### src/rtl/alu_seq.sv
// Micro-sequencer driving the nibble-serial 8-bit ALU: operand load, low pass, high pass, then result/flags.
// Optional INC/DEC opcodes are enabled by defining ALU_SEQ_INCDEC_EN.
module alu_seq (
   input  logic       clk,
   input  logic       reset,
   input  logic       start,
   input  logic [3:0] opc,
   input  logic [7:0] a,
   input  logic [7:0] b,
   input  logic       cin,
   output logic       busy,
   output logic       done,
   output logic       ill,
   output logic [7:0] result,
   output logic [3:0] flags,
   output logic [7:0] alu_op,
   output logic [1:0] alu_la,
   output logic [1:0] alu_lb,
   output logic [1:0] alu_oe,
   output logic [2:0] alu_rsv,
   output logic       alu_ne,
   output logic       alu_ci,
   output logic       alu_l,
   output logic       alu_h,
   input  logic [7:0] alu_res,
   input  logic       alu_carry,
   input  logic       alu_zero
);

   // state | meaning
   // IDLE  | waiting for start, ALU controls quiet
   // LDA   | operand a driven onto the bus into the A latch
   // LDB   | operand b (or 0x01 for INC/DEC) into the B latch
   // LO    | low-nibble pass, carry captured into hc
   // HI    | high-nibble pass with hc as carry-in, result/flags captured at exit
   typedef enum logic [2:0] {IDLE, LDA, LDB, LO, HI} state_t;

   localparam logic [3:0] OP_ADD = 4'd0;
   localparam logic [3:0] OP_ADC = 4'd1;
   localparam logic [3:0] OP_SUB = 4'd2;
   localparam logic [3:0] OP_SBC = 4'd3;
   localparam logic [3:0] OP_AND = 4'd4;
   localparam logic [3:0] OP_XOR = 4'd5;
   localparam logic [3:0] OP_OR  = 4'd6;
   localparam logic [3:0] OP_CP  = 4'd7;
   localparam logic [3:0] OP_NEG = 4'd8;
   localparam logic [3:0] OP_INC = 4'd9;
   localparam logic [3:0] OP_DEC = 4'd10;

   localparam logic [1:0] LD_NO   = 2'd0;
   localparam logic [1:0] LD_BUS  = 2'd1;
   localparam logic [1:0] LD_ZERO = 2'd2;
   localparam logic [1:0] OE_NONE = 2'd0;
   localparam logic [1:0] OE_SH   = 2'd1;
   localparam logic [1:0] OE_RES  = 2'd2;

   localparam logic [2:0] RSV_ARITH = 3'b000;
   localparam logic [2:0] RSV_AND   = 3'b100;
   localparam logic [2:0] RSV_OR    = 3'b010;
   localparam logic [2:0] RSV_XOR   = 3'b001;

   state_t     state;
   logic [3:0] opc_q;
   logic [7:0] b_q;
   logic       cin_q;
   logic       hc;

   logic       legal_in;
   logic       is_sub;
   logic       is_neg;
   logic       is_cp;
   logic       ci_lo;
   logic [2:0] rsv_q;
   logic [7:0] ldb_val;
   logic       flag_h;
   logic       flag_c;
   logic [3:0] nxt_flags;

   always_comb begin
`ifdef ALU_SEQ_INCDEC_EN
      legal_in = (opc <= OP_DEC);
`else
      legal_in = (opc <= OP_NEG);
`endif
   end

   // Operation class of the latched opcode, shared by the LO and HI passes.
   always_comb begin
      is_sub  = 1'b0;
      ci_lo   = 1'b0;
      rsv_q   = RSV_ARITH;
      ldb_val = b_q;
      is_neg  = (opc_q == OP_NEG);
      is_cp   = (opc_q == OP_CP);
      case (opc_q)
         OP_ADD: ci_lo = 1'b0;
         OP_ADC: ci_lo = cin_q;
         OP_SUB, OP_CP, OP_NEG: begin
            is_sub = 1'b1;
            ci_lo  = 1'b1;
         end
         OP_SBC: begin
            is_sub = 1'b1;
            ci_lo  = ~cin_q;
         end
         OP_AND: rsv_q = RSV_AND;
         OP_XOR: rsv_q = RSV_XOR;
         OP_OR:  rsv_q = RSV_OR;
`ifdef ALU_SEQ_INCDEC_EN
         OP_INC: begin
            ci_lo   = 1'b0;
            ldb_val = 8'h01;
         end
         OP_DEC: begin
            is_sub  = 1'b1;
            ci_lo   = 1'b1;
            ldb_val = 8'h01;
         end
`endif
         default: ci_lo = 1'b0;
      endcase
   end

   always_comb begin
      flag_h = is_sub ? ~hc : hc;
      flag_c = is_sub ? ~alu_carry : alu_carry;
      case (opc_q)
         OP_AND: begin
            flag_h = 1'b1;
            flag_c = 1'b0;
         end
         OP_OR, OP_XOR: begin
            flag_h = 1'b0;
            flag_c = 1'b0;
         end
`ifdef ALU_SEQ_INCDEC_EN
         OP_INC, OP_DEC: flag_c = cin_q;
`endif
         default: ;
      endcase
      nxt_flags = {alu_zero, is_sub, flag_h, flag_c};
   end

   // Control outputs are registered: each transition loads the controls of the state being entered.
   always_ff @(posedge clk or posedge reset) begin
      if (reset) begin
         state   <= IDLE;
         opc_q   <= 4'd0;
         b_q     <= 8'd0;
         cin_q   <= 1'b0;
         hc      <= 1'b0;
         busy    <= 1'b0;
         done    <= 1'b0;
         ill     <= 1'b0;
         result  <= 8'd0;
         flags   <= 4'd0;
         alu_op  <= 8'd0;
         alu_la  <= LD_NO;
         alu_lb  <= LD_NO;
         alu_oe  <= OE_NONE;
         alu_rsv <= RSV_ARITH;
         alu_ne  <= 1'b0;
         alu_ci  <= 1'b0;
         alu_l   <= 1'b0;
         alu_h   <= 1'b0;
      end else begin
         done    <= 1'b0;
         ill     <= 1'b0;
         alu_op  <= 8'd0;
         alu_la  <= LD_NO;
         alu_lb  <= LD_NO;
         alu_oe  <= OE_NONE;
         alu_rsv <= RSV_ARITH;
         alu_ne  <= 1'b0;
         alu_ci  <= 1'b0;
         alu_l   <= 1'b0;
         alu_h   <= 1'b0;
         case (state)
            IDLE: begin
               if (start) begin
                  if (legal_in) begin
                     opc_q  <= opc;
                     b_q    <= b;
                     cin_q  <= cin;
                     busy   <= 1'b1;
                     alu_oe <= OE_SH;
                     // NEG never needs a: it zero-loads the A latch during LO instead.
                     if (opc == OP_NEG) begin
                        state  <= LDB;
                        alu_op <= b;
                        alu_lb <= LD_BUS;
                     end else begin
                        state  <= LDA;
                        alu_op <= a;
                        alu_la <= LD_BUS;
                     end
                  end else begin
                     ill <= 1'b1;
                  end
               end
            end
            LDA: begin
               state  <= LDB;
               alu_op <= ldb_val;
               alu_lb <= LD_BUS;
               alu_oe <= OE_SH;
            end
            LDB: begin
               state   <= LO;
               alu_l   <= 1'b1;
               alu_la  <= is_neg ? LD_ZERO : LD_NO;
               alu_ne  <= is_sub;
               alu_ci  <= ci_lo;
               alu_rsv <= rsv_q;
            end
            LO: begin
               state   <= HI;
               hc      <= alu_carry;
               alu_h   <= 1'b1;
               alu_ci  <= alu_carry;
               alu_oe  <= OE_RES;
               alu_ne  <= is_sub;
               alu_rsv <= rsv_q;
            end
            HI: begin
               state <= IDLE;
               busy  <= 1'b0;
               done  <= 1'b1;
               flags <= nxt_flags;
               if (!is_cp)
                  result <= alu_res;
            end
            default: begin
               state <= IDLE;
               busy  <= 1'b0;
            end
         endcase
      end
   end

endmodule
### config.mk
export PLATFORM = asap7
export DESIGN_NAME = alu_seq
export DESIGN_NICKNAME = d
export VERILOG_FILES = /design/src/rtl/alu_seq.sv
export SDC_FILE = /design/constraint.sdc
export NUM_CORES = 1
export LEC_CHECK = 0
export ABC_AREA = 1
export BUFFER_PORTS_ARGS = -buffer_cell BUFx2_ASAP7_75t_R
export CAP_MARGIN = 20
export CORE_AREA = 1 1 11 11.2
export CORNER = BC
export DETAILED_ROUTE_END_ITERATION = 7
export DIE_AREA = 0 0 12 12.2
export GPL_ROUTABILITY_DRIVEN = 0
export PLACE_DENSITY = 0.72
export SYNTH_ARGS = -nofsm -noshare
export SYNTH_HDL_FRONTEND = slang
export SYNTH_SLANG_ARGS = --single-unit
### constraint.sdc
# times in ps, capacitances in fF
create_clock -name clk -period 353 [get_ports clk]
set_input_delay 70.6 -clock clk [delete_from_list [all_inputs] [get_ports clk]]
set_output_delay 70.6 -clock clk [all_outputs]
set_load 10 [all_outputs]
==> impl_results.html, run 1 <==
<table>
<tr><th>Metric</th><th>Value</th></tr>
<tr><th colspan="2">Run status</th></tr>
<tr><td>Status</td><td>finished clean</td></tr>
<tr><th colspan="2">Setup path</th></tr>
<tr><td>Most prevalent standard cell on the critical path</td><td>NAND2x2_ASAP7_75t_R</td></tr>
<tr><td>Kind of end point of the critical path</td><td>flop</td></tr>
<tr><td>Data required time of the critical path</td><td>381 ps</td></tr>
<tr><td>Crit-path cells</td><td>NAND2x2 &gt; NOR2x2 &gt; NAND2x2 &gt; NOR2x1 &gt; AOI21x1</td></tr>
<tr><td>Startpoint-to-endpoint class of the critical path</td><td>flop to flop</td></tr>
<tr><td>Slowest cell on the critical path</td><td>DFFASRHQNx1_ASAP7_75t_R</td></tr>
<tr><td>Arrival time at the worst endpoint</td><td>around 270 ps</td></tr>
<tr><td>Worst R2R Path Depth</td><td>5</td></tr>
<tr><td>Startpoint type of the worst setup path</td><td>flop</td></tr>
<tr><td>Worst stage delay on the critical path</td><td>74 ps</td></tr>
<tr><td>Maximum fanout along the worst path</td><td>26</td></tr>
<tr><th colspan="2">Placed design</th></tr>
<tr><td>Worst-case setup slack after placement</td><td>113 ps</td></tr>
<tr><td>Port buffer count</td><td>68</td></tr>
<tr><td>Dpl hpwl</td><td>498 um</td></tr>
<tr><th colspan="2">CTS</th></tr>
<tr><td>Maximum buffer depth of the clock tree</td><td>2</td></tr>
<tr><td>Post-CTS Setup Inserts</td><td>0</td></tr>
<tr><td>Clock transition time at the flip-flop clock pins of the worst setup and hold paths</td><td>33 ps</td></tr>
<tr><td>TritonCTS clock tree</td><td>done</td></tr>
<tr><td>Number of buffers added by the clock tree synthesis step</td><td>5</td></tr>
<tr><td>Hold buffer count at cts</td><td>0</td></tr>
<tr><td>Number of cells upsized or downsized after cts</td><td>0</td></tr>
<tr><td>Number of sinks driven by the clock tree</td><td>between 50 and 60</td></tr>
<tr><td>H-tree lvl count</td><td>2</td></tr>
<tr><td>Master cell of the clock root buffer</td><td>BUFx2_ASAP7_75t_R</td></tr>
<tr><td>Clk Latency, worst-skew pair</td><td>~42 ps</td></tr>
<tr><th colspan="2">Synth</th></tr>
<tr><td>Most used DFF post-synth</td><td>DFFASRHQNx1_ASAP7_75t_R</td></tr>
<tr><td>Mapped Area</td><td>37.6 um2</td></tr>
<tr><td>Post-synthesis cell type count</td><td>29</td></tr>
<tr><td>Total number of yosys warnings</td><td>1</td></tr>
<tr><td>Cell count after synthesis</td><td>269</td></tr>
<tr><td>Per-instance average area after synthesis</td><td>0.140 um2</td></tr>
<tr><td>Sequential fraction of the synthesis area</td><td>51.4%</td></tr>
<tr><td>Flop and latch count out of synthesis</td><td>between 50 and 60</td></tr>
<tr><td>Post-synthesis async set-or-reset flop share</td><td>100%</td></tr>
<tr><th colspan="2">STA</th></tr>
<tr><td>Portion of the clock cycle consumed by the worst path in the final layout</td><td>about two thirds</td></tr>
<tr><td>Post-route setup slack</td><td>115 ps</td></tr>
<tr><td>Maximum frequency from static timing analysis</td><td>4.21 GHz</td></tr>
<tr><td>Max Clock Skew</td><td>4.59 ps</td></tr>
<tr><td>Worst-margin pin slew</td><td>123 ps</td></tr>
<tr><td>Fin. Hold Viols</td><td>0</td></tr>
<tr><td>Tightest slew margin relative to the limit</td><td>61.4%</td></tr>
<tr><td>Number of pins exceeding their max-slew limit in the final report</td><td>0</td></tr>
<tr><td>Total of endpoints with negative setup slack in the final report</td><td>0</td></tr>
<tr><td>Setup repair after global routing missed its margin</td><td>false</td></tr>
<tr><td>Min cycle time layout</td><td>around 240 ps</td></tr>
<tr><td>Sum of negative setup slack</td><td>0 ps</td></tr>
<tr><th colspan="2">Cells and area</th></tr>
<tr><td>Fraction of final layout cells sized beyond drive strength 1</td><td>27.1%</td></tr>
<tr><td>Count of nets after finishing</td><td>roughly 420</td></tr>
<tr><td>Total inserted antenna cells</td><td>0</td></tr>
<tr><td>Area added between synthesis and finish</td><td>22.9%</td></tr>
<tr><th colspan="2">Detailed routing</th></tr>
<tr><td>Number of DRC violations after detailed-routing iteration 0</td><td>between 50 and 60</td></tr>
<tr><td>DRC viols</td><td>0</td></tr>
<tr><td>Number of nets still failing antenna checks after routing</td><td>0</td></tr>
<tr><td>Pre-antenna DRT Iters</td><td>2</td></tr>
<tr><td>Average routed wire per standard cell</td><td>1.37 um</td></tr>
<tr><td>Via total after detailed routing</td><td>2,439</td></tr>
<tr><td>Final routed wirelength across all metal layers</td><td>626 um</td></tr>
<tr><td>Detail-routed via count per cell</td><td>between 5 and 6</td></tr>
<tr><th colspan="2">Power and ir drop</th></tr>
<tr><td>Power density normalized to cell area</td><td>23,300 nW/um2</td></tr>
<tr><td>Leak pwr</td><td>0.0199 uW</td></tr>
<tr><td>Worst ir drop on vdd</td><td>between 0.005 and 0.006 V</td></tr>
<tr><th colspan="2">Global route</th></tr>
<tr><td>Total routing usage reported by global routing</td><td>under 10%</td></tr>
<tr><td>Total congestion overflow after global routing</td><td>0</td></tr>
<tr><td>First-pass GRT wire length</td><td>about 1.1 mm</td></tr>
<tr><td>Maximum number of pins on one net before global-route repair</td><td>52</td></tr>
<tr><td>Global routing's busiest layer</td><td>M2</td></tr>
<tr><td>GR Util M3</td><td>approximately a tenth</td></tr>
<tr><td>Via count of the first global-routing pass</td><td>2,364</td></tr>
<tr><td>M4 GRT Util</td><td>2.49%</td></tr>
<tr><td>M2 usage in global routing</td><td>approximately an eighth</td></tr>
<tr><th colspan="2">Floorplan</th></tr>
<tr><td>DIE WIDTH</td><td>12 um</td></tr>
<tr><td>Die ar.</td><td>146 um2</td></tr>
<tr><td>Num ports</td><td>70</td></tr>
<tr><td>Core Region</td><td>99.3 um2</td></tr>
<tr><td>Die Y</td><td>12.2 um</td></tr>
<tr><td>Initial Util</td><td>37.9%</td></tr>
<tr><td>Placement row count</td><td>37</td></tr>
<tr><th colspan="2">Hold path</th></tr>
<tr><td>Worst hold stages</td><td>3</td></tr>
<tr><td>Worst min-delay path category</td><td>input pin to flop</td></tr>
<tr><th colspan="2">Job</th></tr>
<tr><td>Max-cap violations</td><td>0</td></tr>
</table>
-- cells in the mapped netlist (4+ instances only) --
library cell	instances	area [um2]
AO21x1_ASAP7_75t_R	14	1.22
BUFx2_ASAP7_75t_R	6	0.437
OR2x2_ASAP7_75t_R	4	0.350
AND2x2_ASAP7_75t_R	6	0.525
AOI21x1_ASAP7_75t_R	4	0.467
NAND2x2_ASAP7_75t_R	6	0.875
AND3x1_ASAP7_75t_R	14	1.22
NAND2x1_ASAP7_75t_R	28	2.45
DFFASRHQNx1_ASAP7_75t_R	51	19.3
NOR2x1_ASAP7_75t_R	21	1.84
OAI21x1_ASAP7_75t_R	22	2.57
INVx1_ASAP7_75t_R	65	2.84
-- registers in the layout (all words and copies together) (netlist names), 2 cells and up --
register	cells
state	3
alu_la	2
alu_op	8
alu_rsv	3
flags	4
b_q	8
result	8
opc_q	4
-- placed cells by master, fill, tap and decap left out --
cell | synthesis | routed
OA211x2_ASAP7_75t_R | 1 | 1
BUFx8_ASAP7_75t_R | 0 | 1
INVx5_ASAP7_75t_R | 0 | 1
NOR3x1_ASAP7_75t_R | 1 | 1
NOR2x2_ASAP7_75t_R | 1 | 1
OR4x1_ASAP7_75t_R | 1 | 1
AND2x2_ASAP7_75t_R | 6 | 6
INVx2_ASAP7_75t_R | 2 | 2
NAND2x1_ASAP7_75t_R | 28 | 28
AND4x1_ASAP7_75t_R | 1 | 1
BUFx3_ASAP7_75t_R | 1 | 1
AO21x1_ASAP7_75t_R | 14 | 14
AOI21x1_ASAP7_75t_R | 4 | 4
NOR2x1_ASAP7_75t_R | 21 | 21
OA21x2_ASAP7_75t_R | 3 | 3
OR2x2_ASAP7_75t_R | 4 | 4
NAND2x2_ASAP7_75t_R | 6 | 6
AND3x1_ASAP7_75t_R | 14 | 14
TIELOx1_ASAP7_75t_R | 1 | 1
DFFASRHQNx1_ASAP7_75t_R | 51 | 51
OAI21x1_ASAP7_75t_R | 22 | 22
AND2x4_ASAP7_75t_R | 1 | 1
AO21x2_ASAP7_75t_R | 2 | 2
INVx1_ASAP7_75t_R | 65 | 65
TIEHIx1_ASAP7_75t_R | 1 | 51
BUFx2_ASAP7_75t_R | 6 | 74
OAI22x1_ASAP7_75t_R | 3 | 3
AOI22x1_ASAP7_75t_R | 3 | 3
INVx4_ASAP7_75t_R | 1 | 1
-- power by group --
| group | total, uW | internal (uW) | switching (uW) |
|---|---|---|---|
| clock | 107 | 38.4 | 68.5 |
| sequential | 370 | 311 | 58.6 |
| combinational | 599 | 193 | 407 |
-- cells by family (layout without fill, tap and decap cells) --
family	after synthesis	after routing	share of synthesized area (%)
AO/OA/AOI/OAI	52	52	15.3
buffers and inverters	80	145	12.0
AND/OR/NAND/NOR	84	84	21.0
other	2	52	0.232
flip-flops	51	51	51.4
-- through the flow --
step	total power, uW	area [um2]	std cells	hold WS [ps]	utilization [%]
2_1_floorplan	901	39.8	319	37.5	-
3_3_place_gp	976	45.5	450	39.0	45.9
3_5_place_dp	980	45.5	450	39.2	45.9
4_1_cts	1080	46.2	458	34.4	46.6
5_1_grt	1120	46.2	458	32.4	46.6
6_report	1080	46.2	458	35.7	46.6
-- worst max-delay path, delay by kind of cell (launching register included) --
kind	cells	cell delay, ps
simple gates	4	129
flops	1	74
compound gates	1	13
-- final cells by class --
| type | instances | area [um2] |
|---|---|---|
| Clock inverter | 1 | 0.102 |
| Inverter | 68 | 3.05 |
| Clock buffer | 7 | 0.612 |
| Tie cell | 52 | 2.27 |
| Timing Repair Buffer | 69 | 5.04 |
| Tap cell | 74 | 2.16 |
| Sequential cell | 51 | 19.3 |
| Multi-Input combinational cell | 136 | 13.7 |
| Fill cell | 533 | 53.0 |
-- metal layers --
layer,vias up,wire length [um]
M2,1285,241
M5,0,26
M1,978,-
M7,-,0
M3,140,296
M6,0,0
M4,36,61
-- final timing paths --
kind / startpoint / to / slack, ps
worst min register to register: busy / busy / 39
max in group asynchronous: reset / flags[3] / 266
worst max-delay path: state[2] / cin_q / 115
min in group asynchronous: reset / alu_la[0] / 59
worst max register to register: state[2] / cin_q / 115
worst min-delay path: a[4] / alu_op[4] / 36
No activity file was read; power rests on OpenSTA's default activity.
==> inputs of run 2 (changes only) <==
==> config.mk (replaced) <==
export PLATFORM = asap7
export DESIGN_NAME = alu_seq
export DESIGN_NICKNAME = d
export VERILOG_FILES = /design/src/rtl/alu_seq.sv
export SDC_FILE = /design/constraint.sdc
export NUM_CORES = 1
export LEC_CHECK = 0
export ABC_AREA = 0
export BUFFER_PORTS_ARGS = -buffer_cell BUFx2_ASAP7_75t_R
export CAP_MARGIN = 20
export CORE_AREA = 1 1 10.4 10.6
export CORNER = BC
export DETAILED_ROUTE_END_ITERATION = 7
export DIE_AREA = 0 0 11.4 11.6
export GPL_ROUTABILITY_DRIVEN = 0
export PLACE_DENSITY = 0.76
export SYNTH_ARGS = -nofsm -noshare
export SYNTH_HDL_FRONTEND = slang
export SYNTH_SLANG_ARGS = --single-unit
==> constraint.sdc (replaced) <==
# times in ps, capacitances in fF
create_clock -name clk -period 193 [get_ports clk]
set_input_delay 38.6 -clock clk [delete_from_list [all_inputs] [get_ports clk]]
set_output_delay 38.6 -clock clk [all_outputs]
set_load 10 [all_outputs]
==> run 2 against run 1 <==
Non-clock buffer count up 7. Combinational power up 90%. Worst hold slack worse by 31 ps. Core utilization up 2.1 points. Via count down 7.3%. Clock skew down 1.1 ps. Synthesized cell count down 16%. Setup slack worse by 110 ps. Die area down 9.7%. Sequential share of layout area up 3.2 points. Register-to-register slack worse by 110 ps. First-iteration DRC count down 7.0%. Largest power group unchanged. Highest routed layer unchanged.
==> impl_results.html, run 2 <==
<table>
<tr><th>Metric</th><th>Value</th></tr>
<tr><th colspan="2">Run status</th></tr>
<tr><td>Status</td><td>finished clean</td></tr>
<tr><th colspan="2">STA</th></tr>
<tr><td>Worst hold slack after final layout</td><td>4.65 ps (-31.0 ps)</td></tr>
<tr><td>Min cycle time layout</td><td>185 ps (-52.8 ps)</td></tr>
<tr><td>Tightest slew margin relative to the limit</td><td>59.3% (-2.1 points)</td></tr>
<tr><td>Number of pins exceeding their max-slew limit in the final report</td><td>0 (unchanged)</td></tr>
<tr><td>Fin. Hold Viols</td><td>0 (unchanged)</td></tr>
<tr><td>Maximum frequency from static timing analysis</td><td>5.41 GHz (+29%)</td></tr>
<tr><td>Setup repair after global routing missed its margin</td><td>false</td></tr>
<tr><td>Worst-margin pin slew</td><td>130 ps (+6.82 ps)</td></tr>
<tr><td>Portion of the clock cycle consumed by the worst path in the final layout</td><td>95.7% (+28 points)</td></tr>
<tr><td>Max Clock Skew</td><td>3.47 ps (-1.12 ps)</td></tr>
<tr><td>Total of endpoints with negative setup slack in the final report</td><td>0 (unchanged)</td></tr>
<tr><td>Sum of negative setup slack</td><td>0 ps (unchanged)</td></tr>
<tr><th colspan="2">CTS</th></tr>
<tr><td>Hold buffer count at cts</td><td>0 (unchanged)</td></tr>
<tr><td>TritonCTS clock tree</td><td>done</td></tr>
<tr><td>Post-CTS Setup Inserts</td><td>0 (unchanged)</td></tr>
<tr><td>Clock transition time at the flip-flop clock pins of the worst setup and hold paths</td><td>32 ps (-2 ps)</td></tr>
<tr><td>Master cell of the clock root buffer</td><td>BUFx2_ASAP7_75t_R</td></tr>
<tr><td>Clk Latency, worst-skew pair</td><td>40 ps (-2 ps)</td></tr>
<tr><td>Number of cells upsized or downsized after cts</td><td>0 (unchanged)</td></tr>
<tr><td>H-tree lvl count</td><td>2 (unchanged)</td></tr>
<tr><td>Maximum buffer depth of the clock tree</td><td>2 (unchanged)</td></tr>
<tr><td>Number of buffers added by the clock tree synthesis step</td><td>5 (unchanged)</td></tr>
<tr><td>Number of sinks driven by the clock tree</td><td>51 (unchanged)</td></tr>
<tr><th colspan="2">Detailed routing</th></tr>
<tr><td>Pre-antenna DRT Iters</td><td>3 (+1)</td></tr>
<tr><td>Via total after detailed routing</td><td>2,262 (-7.3%)</td></tr>
<tr><td>Routed length on M3</td><td>286 um (-3.4%)</td></tr>
<tr><td>M2 Wirelength</td><td>235 um (-2.5%)</td></tr>
<tr><td>Detail-routed via count per cell</td><td>5.42 (+1.9%)</td></tr>
<tr><td>Routed length on M4</td><td>52 um (-15%)</td></tr>
<tr><td>Number of DRC violations after detailed-routing iteration 0</td><td>53 (-7.0%)</td></tr>
<tr><td>DRC viols</td><td>0 (unchanged)</td></tr>
<tr><td>Average routed wire per standard cell</td><td>1.47 um (+7.2%)</td></tr>
<tr><td>Number of nets still failing antenna checks after routing</td><td>0 (unchanged)</td></tr>
<tr><td>Final routed wirelength across all metal layers</td><td>611 um (-2.4%)</td></tr>
<tr><th colspan="2">Cells and area</th></tr>
<tr><td>Fin area</td><td>43.0 um2 (-7.1%)</td></tr>
<tr><td>Count of nets after finishing</td><td>381 (-8.6%)</td></tr>
<tr><td>Total inserted antenna cells</td><td>0 (unchanged)</td></tr>
<tr><td>Most common cell after layout, fill and taps aside</td><td>BUFx2_ASAP7_75t_R</td></tr>
<tr><td>Area added between synthesis and finish</td><td>28.0%</td></tr>
<tr><td>Post-route insts no fill</td><td>417 (-9.0%)</td></tr>
<tr><td>Fill cell count</td><td>474 (-11%)</td></tr>
<tr><td>Largest regs</td><td>alu_op (8), b_q (8), result (8)</td></tr>
<tr><td>Fraction of final layout cells sized beyond drive strength 1</td><td>36.9% (+9.8 points)</td></tr>
<tr><td>Commonest cells after routing, fill and taps aside</td><td>BUFx2_ASAP7_75t_R, INVx1_ASAP7_75t_R, DFFASRHQNx1_ASAP7_75t_R, TIEHIx1_ASAP7_75t_R, OA21x2_ASAP7_75t_R</td></tr>
<tr><th colspan="2">Setup path</th></tr>
<tr><td>Startpoint type of the worst setup path</td><td>flop</td></tr>
<tr><td>Data required time of the critical path</td><td>222 ps (-159 ps)</td></tr>
<tr><td>Launch instance of the worst register-to-register path</td><td>state[0]</td></tr>
<tr><td>Arrival time at the worst endpoint</td><td>213 ps (-52 ps)</td></tr>
<tr><td>Maximum fanout along the worst path</td><td>16 (-38%)</td></tr>
<tr><td>Worst setup startpoint</td><td>state[0]</td></tr>
<tr><td>Kind of end point of the critical path</td><td>flop</td></tr>
<tr><td>Startpoint-to-endpoint class of the critical path</td><td>flop to flop</td></tr>
<tr><th colspan="2">Power and ir drop</th></tr>
<tr><td>Sw Ratio</td><td>45.8% (-3.8 points)</td></tr>
<tr><td>Clock power frac</td><td>7.9% (-2.0 points)</td></tr>
<tr><td>Worst ir drop on vdd</td><td>0.0109 V (+87%)</td></tr>
<tr><td>Power density normalized to cell area</td><td>47,500 nW/um2 (+100%)</td></tr>
<tr><td>Total net switching power</td><td>934 uW (+75%)</td></tr>
<tr><td>Leak pwr</td><td>0.0189 uW (-5.0%)</td></tr>
<tr><td>Sequential fraction of design power</td><td>36.0% (+1.6 points)</td></tr>
<tr><td>Portion of total power attributed to combinational logic</td><td>56.0% (+0.3 points)</td></tr>
<tr><td>Power after layout</td><td>2040 uW (+90%)</td></tr>
<tr><td>Internal power summed over all cells</td><td>1110 uW (+100%)</td></tr>
<tr><th colspan="2">Global route</th></tr>
<tr><td>First-pass GRT wire length</td><td>1.02 mm (-4.6%)</td></tr>
<tr><td>Maximum number of pins on one net before global-route repair</td><td>52 (unchanged)</td></tr>
<tr><td>Total congestion overflow after global routing</td><td>0 (unchanged)</td></tr>
<tr><td>Via count of the first global-routing pass</td><td>2,272 (-3.9%)</td></tr>
<tr><td>Total routing usage reported by global routing</td><td>5.84% (+0.35 points)</td></tr>
<tr><th colspan="2">Synth</th></tr>
<tr><td>Post-synth top area cell</td><td>DFFASRHQNx1_ASAP7_75t_R</td></tr>
<tr><td>Sequential fraction of the synthesis area</td><td>57.6% (+6.2 points)</td></tr>
<tr><td>Most instantiated library cell after synthesis</td><td>INVx1_ASAP7_75t_R</td></tr>
<tr><td>Cell count after synthesis</td><td>225 (-16%)</td></tr>
<tr><td>Post-synthesis cell type count</td><td>24 (-17%)</td></tr>
<tr><td>Mapped Area</td><td>33.6 um2 (-11%)</td></tr>
<tr><td>Flop and latch count out of synthesis</td><td>51 (unchanged)</td></tr>
<tr><td>Most frequent cells after synthesis</td><td>INVx1_ASAP7_75t_R, DFFASRHQNx1_ASAP7_75t_R, OA21x2_ASAP7_75t_R</td></tr>
<tr><td>Total number of yosys warnings</td><td>1 (unchanged)</td></tr>
<tr><td>Most used DFF post-synth</td><td>DFFASRHQNx1_ASAP7_75t_R</td></tr>
<tr><td>Portion of synthesized cell area occupied by the leading cell type</td><td>57.6% (+6.2 points)</td></tr>
<tr><td>Leading cell types by total area after synthesis</td><td>DFFASRHQNx1_ASAP7_75t_R, INVx1_ASAP7_75t_R, OA21x2_ASAP7_75t_R</td></tr>
<tr><td>Post-synthesis async set-or-reset flop share</td><td>100% (unchanged)</td></tr>
<tr><td>Per-instance average area after synthesis</td><td>0.149 um2 (+6.6%)</td></tr>
<tr><th colspan="2">Hold path</th></tr>
<tr><td>Hold path startpoint</td><td>opc[3]</td></tr>
<tr><td>Worst min-delay path category</td><td>input pin to flop</td></tr>
<tr><th colspan="2">Floorplan</th></tr>
<tr><td>Num ports</td><td>70 (unchanged)</td></tr>
<tr><td>Initial Util</td><td>38.0% (+0.11 points)</td></tr>
<tr><td>Placement row count</td><td>35 (-5.4%)</td></tr>
<tr><td>DIE WIDTH</td><td>11.4 um (-5.0%)</td></tr>
<tr><td>Die Y</td><td>11.6 um (-4.9%)</td></tr>
<tr><td>Core Region</td><td>88.3 um2 (-11%)</td></tr>
<tr><td>Die ar.</td><td>132 um2 (-9.7%)</td></tr>
<tr><th colspan="2">Placed design</th></tr>
<tr><td>Dpl hpwl</td><td>492 um (-1.3%)</td></tr>
<tr><td>Cell count after placement</td><td>410 (-8.9%)</td></tr>
<tr><td>Port buffer count</td><td>68 (unchanged)</td></tr>
<tr><td>Post-placement cell area</td><td>42.5 um2 (-6.8%)</td></tr>
<tr><th colspan="2">Job</th></tr>
<tr><td>Max-cap violations</td><td>0 (unchanged)</td></tr>
</table>
## run 2: cells by family (layout without fill, tap and decap cells)
group	count (synthesis)	count (layout)	share of synthesized area, %
AO/OA/AOI/OAI	48	48	16.6
XOR/XNOR	2	2	0.956
buffers and inverters	68	140	10.4
flip-flops	51	51	57.6
other	2	52	0.261
AND/OR/NAND/NOR	54	54	14.2
## run 2: per-layer routing
metal	vias up	track usage, %	part of all wire [%]
M7	-	0	0
M6	0	0	0
M5	0	2.31	5.9
M4	40	2.66	8.5
M3	106	11.4	47
M2	1221	12.4	38
M1	895	-	-
## run 2: path summary, 6_finish.rpt
kind                                   to  slack (ps)  cells past startpoint
min in group asynchronous       result[1]          23                      3
worst min register to register       busy          40                      1
max in group asynchronous          b_q[3]         132                      3
worst min-delay path                  ill           5                      2
worst max-delay path            result[5]           8                      6
worst max register to register  result[5]           8                      6
## run 2: through the flow
step | utilization, % | setup slack [ps]
CTS | 48.7 | 8.64
global placement | 48.1 | 19.5
floorplan | - | 6.61
global route | 48.7 | 3.24
finish | 48.7 | 8.22
detailed placement | 48.1 | 14.5
## run 2: power by group through the flow
stage	combinational, uW	clock, uW	sequential (uW)
after global routing	1190	177	747
after global placement	1140	0	744
after floorplan	982	0	722
after CTS	1150	166	736
final	1140	162	735
after detailed placement	1150	0	747
## run 2: cell type report
| type | count | area [um2] | share of cell area, % |
|---|---|---|---|
| clock buffer | 6 | 0.437 | 1.02 |
| inverter | 57 | 2.49 | 5.80 |
| timing repair buffer | 76 | 5.66 | 13.2 |
| clock inverter | 1 | 0.0729 | 0.170 |
| sequential | 51 | 19.3 | 45.0 |
| multi-input combinational | 104 | 10.7 | 24.8 |
| tie | 52 | 2.27 | 5.29 |
| tap | 70 | 2.04 | 4.75 |
## run 2: worst max-delay path: stages (launching register included)
cell,delay (ps)
DFFASRHQNx1_ASAP7_75t_R,62
NAND2x1_ASAP7_75t_R,14
OR2x2_ASAP7_75t_R,24
AO21x1_ASAP7_75t_R,17
BUFx3_ASAP7_75t_R,24
NAND2x1_ASAP7_75t_R,12
OA21x2_ASAP7_75t_R,17
==> inputs of run 3 (changes only) <==
==> config.mk (replaced) <==
export PLATFORM = asap7
export DESIGN_NAME = alu_seq
export DESIGN_NICKNAME = d
export VERILOG_FILES = /design/src/rtl/alu_seq.sv
export SDC_FILE = /design/constraint.sdc
export NUM_CORES = 1
export LEC_CHECK = 0
export ABC_AREA = 1
export BUFFER_PORTS_ARGS = -buffer_cell BUFx2_ASAP7_75t_R
export CAP_MARGIN = 20
export CORE_AREA = 1 1 11 11.2
export CORNER = BC
export DETAILED_ROUTE_END_ITERATION = 7
export DIE_AREA = 0 0 12 12.2
export GPL_ROUTABILITY_DRIVEN = 0
export SYNTH_ARGS = -nofsm -noshare
export SYNTH_HDL_FRONTEND = slang
export SYNTH_SLANG_ARGS = --single-unit
==> run 3 against run 2 <==
Setup slack better by 2.9 ps. Via count up 6.2%. Register-to-register slack better by 3 ps. Total power down 1.3%. Largest power group unchanged. Critical endpoint is now cin_q. Clock power up 30%. Flip-flop and latch count unchanged. Maximum frequency up 1.6%. Combinational power about the same. Critical path depth up 1. Clock-buffer cell count up 1. Sequential power down 9.4%. Cell count up 12%.
==> impl_results.html, run 3 (synthesized netlist as in run 1, its figures left out) <==
<table>
<tr><th>Metric</th><th>Value</th></tr>
<tr><th colspan="2">Setup path</th></tr>
<tr><td>Maximum fanout along the worst path</td><td>10 (-6)</td></tr>
<tr><td>Startpoint type of the worst setup path</td><td>flop</td></tr>
<tr><td>Worst R2R Path Depth</td><td>7 (+1)</td></tr>
<tr><td>Arrival time at the worst endpoint</td><td>209 ps (-5 ps)</td></tr>
<tr><td>Kind of end point of the critical path</td><td>flop</td></tr>
<tr><td>Startpoint-to-endpoint class of the critical path</td><td>flop to flop</td></tr>
<tr><td>Data required time of the critical path</td><td>220 ps (-2 ps)</td></tr>
<tr><th colspan="2">STA</th></tr>
<tr><td>Setup repair after global routing missed its margin</td><td>false</td></tr>
<tr><td>Portion of the clock cycle consumed by the worst path in the final layout</td><td>94.3% (-1.5 points)</td></tr>
<tr><td>Tightest slew margin relative to the limit</td><td>65.7% (+6.4 points)</td></tr>
<tr><td>Min cycle time layout</td><td>182 ps (-2.86 ps)</td></tr>
<tr><td>Max Clock Skew</td><td>3.64 ps (+0.172 ps)</td></tr>
<tr><td>Post-route setup slack</td><td>11.1 ps (+2.86 ps)</td></tr>
<tr><td>Sum of negative setup slack</td><td>0 ps (unchanged)</td></tr>
<tr><td>Number of pins exceeding their max-slew limit in the final report</td><td>0 (unchanged)</td></tr>
<tr><td>Total of endpoints with negative setup slack in the final report</td><td>0 (unchanged)</td></tr>
<tr><td>Maximum frequency from static timing analysis</td><td>5.50 GHz (+1.6%)</td></tr>
<tr><td>Worst-margin pin slew</td><td>110 ps (-20.6 ps)</td></tr>
<tr><td>Fin. Hold Viols</td><td>0 (unchanged)</td></tr>
<tr><th colspan="2">Power and ir drop</th></tr>
<tr><td>Sequential fraction of design power</td><td>33.1% (-2.9 points)</td></tr>
<tr><td>Internal power summed over all cells</td><td>1040 uW (-5.9%)</td></tr>
<tr><td>Sw Ratio</td><td>48.3% (+2.5 points)</td></tr>
<tr><td>Leak pwr</td><td>0.0211 uW (+11%)</td></tr>
<tr><td>Power density normalized to cell area</td><td>42,700 nW/um2 (-10%)</td></tr>
<tr><td>Total net switching power</td><td>973 uW (+4.2%)</td></tr>
<tr><td>Clock power frac</td><td>10.5% (+2.6 points)</td></tr>
<tr><td>Portion of total power attributed to combinational logic</td><td>56.4% (+0.4 points)</td></tr>
<tr><td>Worst ir drop on vdd</td><td>0.0106 V (-2.7%)</td></tr>
<tr><th colspan="2">Cells and area</th></tr>
<tr><td>Commonest cells after routing, fill and taps aside</td><td>BUFx2_ASAP7_75t_R, INVx1_ASAP7_75t_R, DFFASRHQNx1_ASAP7_75t_R, TIEHIx1_ASAP7_75t_R, NAND2x1_ASAP7_75t_R</td></tr>
<tr><td>Area added between synthesis and finish</td><td>25.3%</td></tr>
<tr><td>Total inserted antenna cells</td><td>0 (unchanged)</td></tr>
<tr><td>Fill cell count</td><td>582 (+23%)</td></tr>
<tr><td>Most common cell after layout, fill and taps aside</td><td>BUFx2_ASAP7_75t_R</td></tr>
<tr><td>Final cell utilization of the core</td><td>47.5% (-1.2 points)</td></tr>
<tr><td>Largest regs</td><td>alu_op (8), b_q (8), result (8)</td></tr>
<tr><td>Fraction of final layout cells sized beyond drive strength 1</td><td>28.6% (-8.3 points)</td></tr>
<tr><td>Count of nets after finishing</td><td>426 (+12%)</td></tr>
<tr><th colspan="2">CTS</th></tr>
<tr><td>Post-CTS Setup Inserts</td><td>0 (unchanged)</td></tr>
<tr><td>Number of buffers added by the clock tree synthesis step</td><td>5 (unchanged)</td></tr>
<tr><td>TritonCTS clock tree</td><td>done</td></tr>
<tr><td>Clock transition time at the flip-flop clock pins of the worst setup and hold paths</td><td>31 ps (about the same)</td></tr>
<tr><td>Number of sinks driven by the clock tree</td><td>51 (unchanged)</td></tr>
<tr><td>Hold buffer count at cts</td><td>0 (unchanged)</td></tr>
<tr><td>Maximum buffer depth of the clock tree</td><td>2 (unchanged)</td></tr>
<tr><td>Master cell of the clock root buffer</td><td>BUFx2_ASAP7_75t_R</td></tr>
<tr><td>Number of cells upsized or downsized after cts</td><td>0 (unchanged)</td></tr>
<tr><td>Clk Latency, worst-skew pair</td><td>40 ps (about the same)</td></tr>
<tr><td>H-tree lvl count</td><td>2 (unchanged)</td></tr>
<tr><th colspan="2">Hold path</th></tr>
<tr><td>Worst min-delay path category</td><td>input pin to flop</td></tr>
<tr><td>Worst hold stages</td><td>3 (+1)</td></tr>
<tr><th colspan="2">Placed design</th></tr>
<tr><td>Dpl hpwl</td><td>497 um (+0.94%)</td></tr>
<tr><td>Port buffer count</td><td>68 (unchanged)</td></tr>
<tr><td>Worst-case setup slack after placement</td><td>14.0 ps (-0.491 ps)</td></tr>
<tr><th colspan="2">Floorplan</th></tr>
<tr><td>Placement row count</td><td>37 (+5.7%)</td></tr>
<tr><td>Initial Util</td><td>37.9% (-0.11 points)</td></tr>
<tr><td>DIE WIDTH</td><td>12 um (+5.3%)</td></tr>
<tr><td>Die Y</td><td>12.2 um (+5.2%)</td></tr>
<tr><td>Core Region</td><td>99.3 um2 (+12%)</td></tr>
<tr><td>Num ports</td><td>70 (unchanged)</td></tr>
<tr><td>Die ar.</td><td>146 um2 (+11%)</td></tr>
<tr><th colspan="2">Global route</th></tr>
<tr><td>Total routing usage reported by global routing</td><td>5.57% (-0.27 points)</td></tr>
<tr><td>Maximum number of pins on one net before global-route repair</td><td>52 (unchanged)</td></tr>
<tr><td>Via count of the first global-routing pass</td><td>2,450 (+7.8%)</td></tr>
<tr><td>First-pass GRT wire length</td><td>1.09 mm (+6.5%)</td></tr>
<tr><td>Total congestion overflow after global routing</td><td>0 (unchanged)</td></tr>
<tr><th colspan="2">Run status</th></tr>
<tr><td>Status</td><td>finished clean</td></tr>
<tr><th colspan="2">Detailed routing</th></tr>
<tr><td>Via total after detailed routing</td><td>2,402 (+6.2%)</td></tr>
<tr><td>DRC viols</td><td>0 (unchanged)</td></tr>
<tr><td>Detail-routed via count per cell</td><td>5.15 (-5.0%)</td></tr>
<tr><td>Average routed wire per standard cell</td><td>1.35 um (-7.9%)</td></tr>
<tr><td>Routed length on M3</td><td>300 um (+4.9%)</td></tr>
<tr><td>Final routed wirelength across all metal layers</td><td>629 um (+2.9%)</td></tr>
<tr><td>Routed length on M4</td><td>55 um (+5.8%)</td></tr>
<tr><td>Number of DRC violations after detailed-routing iteration 0</td><td>27 (-49%)</td></tr>
<tr><td>M2 Wirelength</td><td>249 um (+6.0%)</td></tr>
<tr><td>Pre-antenna DRT Iters</td><td>2 (-1)</td></tr>
<tr><td>Number of nets still failing antenna checks after routing</td><td>0 (unchanged)</td></tr>
<tr><th colspan="2">Job</th></tr>
<tr><td>Max-cap violations</td><td>0 (unchanged)</td></tr>
</table>
[run 3: cell types whose count changed in the layout (fill, tap and decap cells not counted), moves of 6 or more]
cell and change:
AO22x1_ASAP7_75t_R -8, NAND2x2_ASAP7_75t_R +6, NAND2x1_ASAP7_75t_R +6, NOR2x1_ASAP7_75t_R +19, AO21x1_ASAP7_75t_R +9, OA21x2_ASAP7_75t_R -20
OAI21x1_ASAP7_75t_R +20, INVx1_ASAP7_75t_R +8
[run 3: cell type report]
cell class / instances / area, um2 / share of cell area [%]
tie: 52 / 2.27 / 4.82
tap: 74 / 2.16 / 4.58
multi-input combinational: 136 / 13.7 / 29.0
sequential: 51 / 19.3 / 41.0
clock buffer: 7 / 0.773 / 1.64
inverter: 68 / 3.05 / 6.46
timing repair buffer: 78 / 5.89 / 12.5
[run 3: worst paths after layout]
check	endpoint	startpoint	slack, ps
max	cin_q	state[0]	11
min	alu_op[0]	a[0]	5
max reg2reg	cin_q	state[0]	11
min reg2reg	busy	busy	39
max in group asynchronous	state[2]	reset	139
min in group asynchronous	alu_la[0]	reset	29
[run 3: stage by stage]
stage	hold WS (ps)	std cells	cell area, um2	power, uW
after floorplan	37.5	319	39.8	1650
after global placement	39.9	458	46.3	1810
after detailed placement	39.4	458	46.3	1820
after CTS	3.71	465	47.1	2030
after global routing	1.81	466	47.2	2090
final	4.64	466	47.2	2010
[run 3: power by group through the flow]
stage,combinational (uW),sequential [uW],clock (uW)
after floorplan,979,669,0
after global placement,1130,680,0
after detailed placement,1140,681,0
after CTS,1140,669,219
final,1140,666,211
after global routing,1190,677,227
[run 3: worst max-delay path: stages (launching register included)]
cell,delay (ps)
DFFASRHQNx1_ASAP7_75t_R,50
AND2x2_ASAP7_75t_R,24
NAND2x2_ASAP7_75t_R,14
NOR2x2_ASAP7_75t_R,18
NAND2x2_ASAP7_75t_R,14
BUFx3_ASAP7_75t_R,24
NOR2x1_ASAP7_75t_R,12
AOI21x1_ASAP7_75t_R,10
[run 3: layer usage]
layer / global-route usage [%] / up-vias / part of all wire (%)
M5: 1.55 / 0 / 3.7
M6: 0 / 0 / 0
M2: 11.8 / 1267 / 40
M7: 0 / - / 0
M3: 11.3 / 109 / 48
M4: 2.65 / 31 / 8.7
M1: - / 995 / -
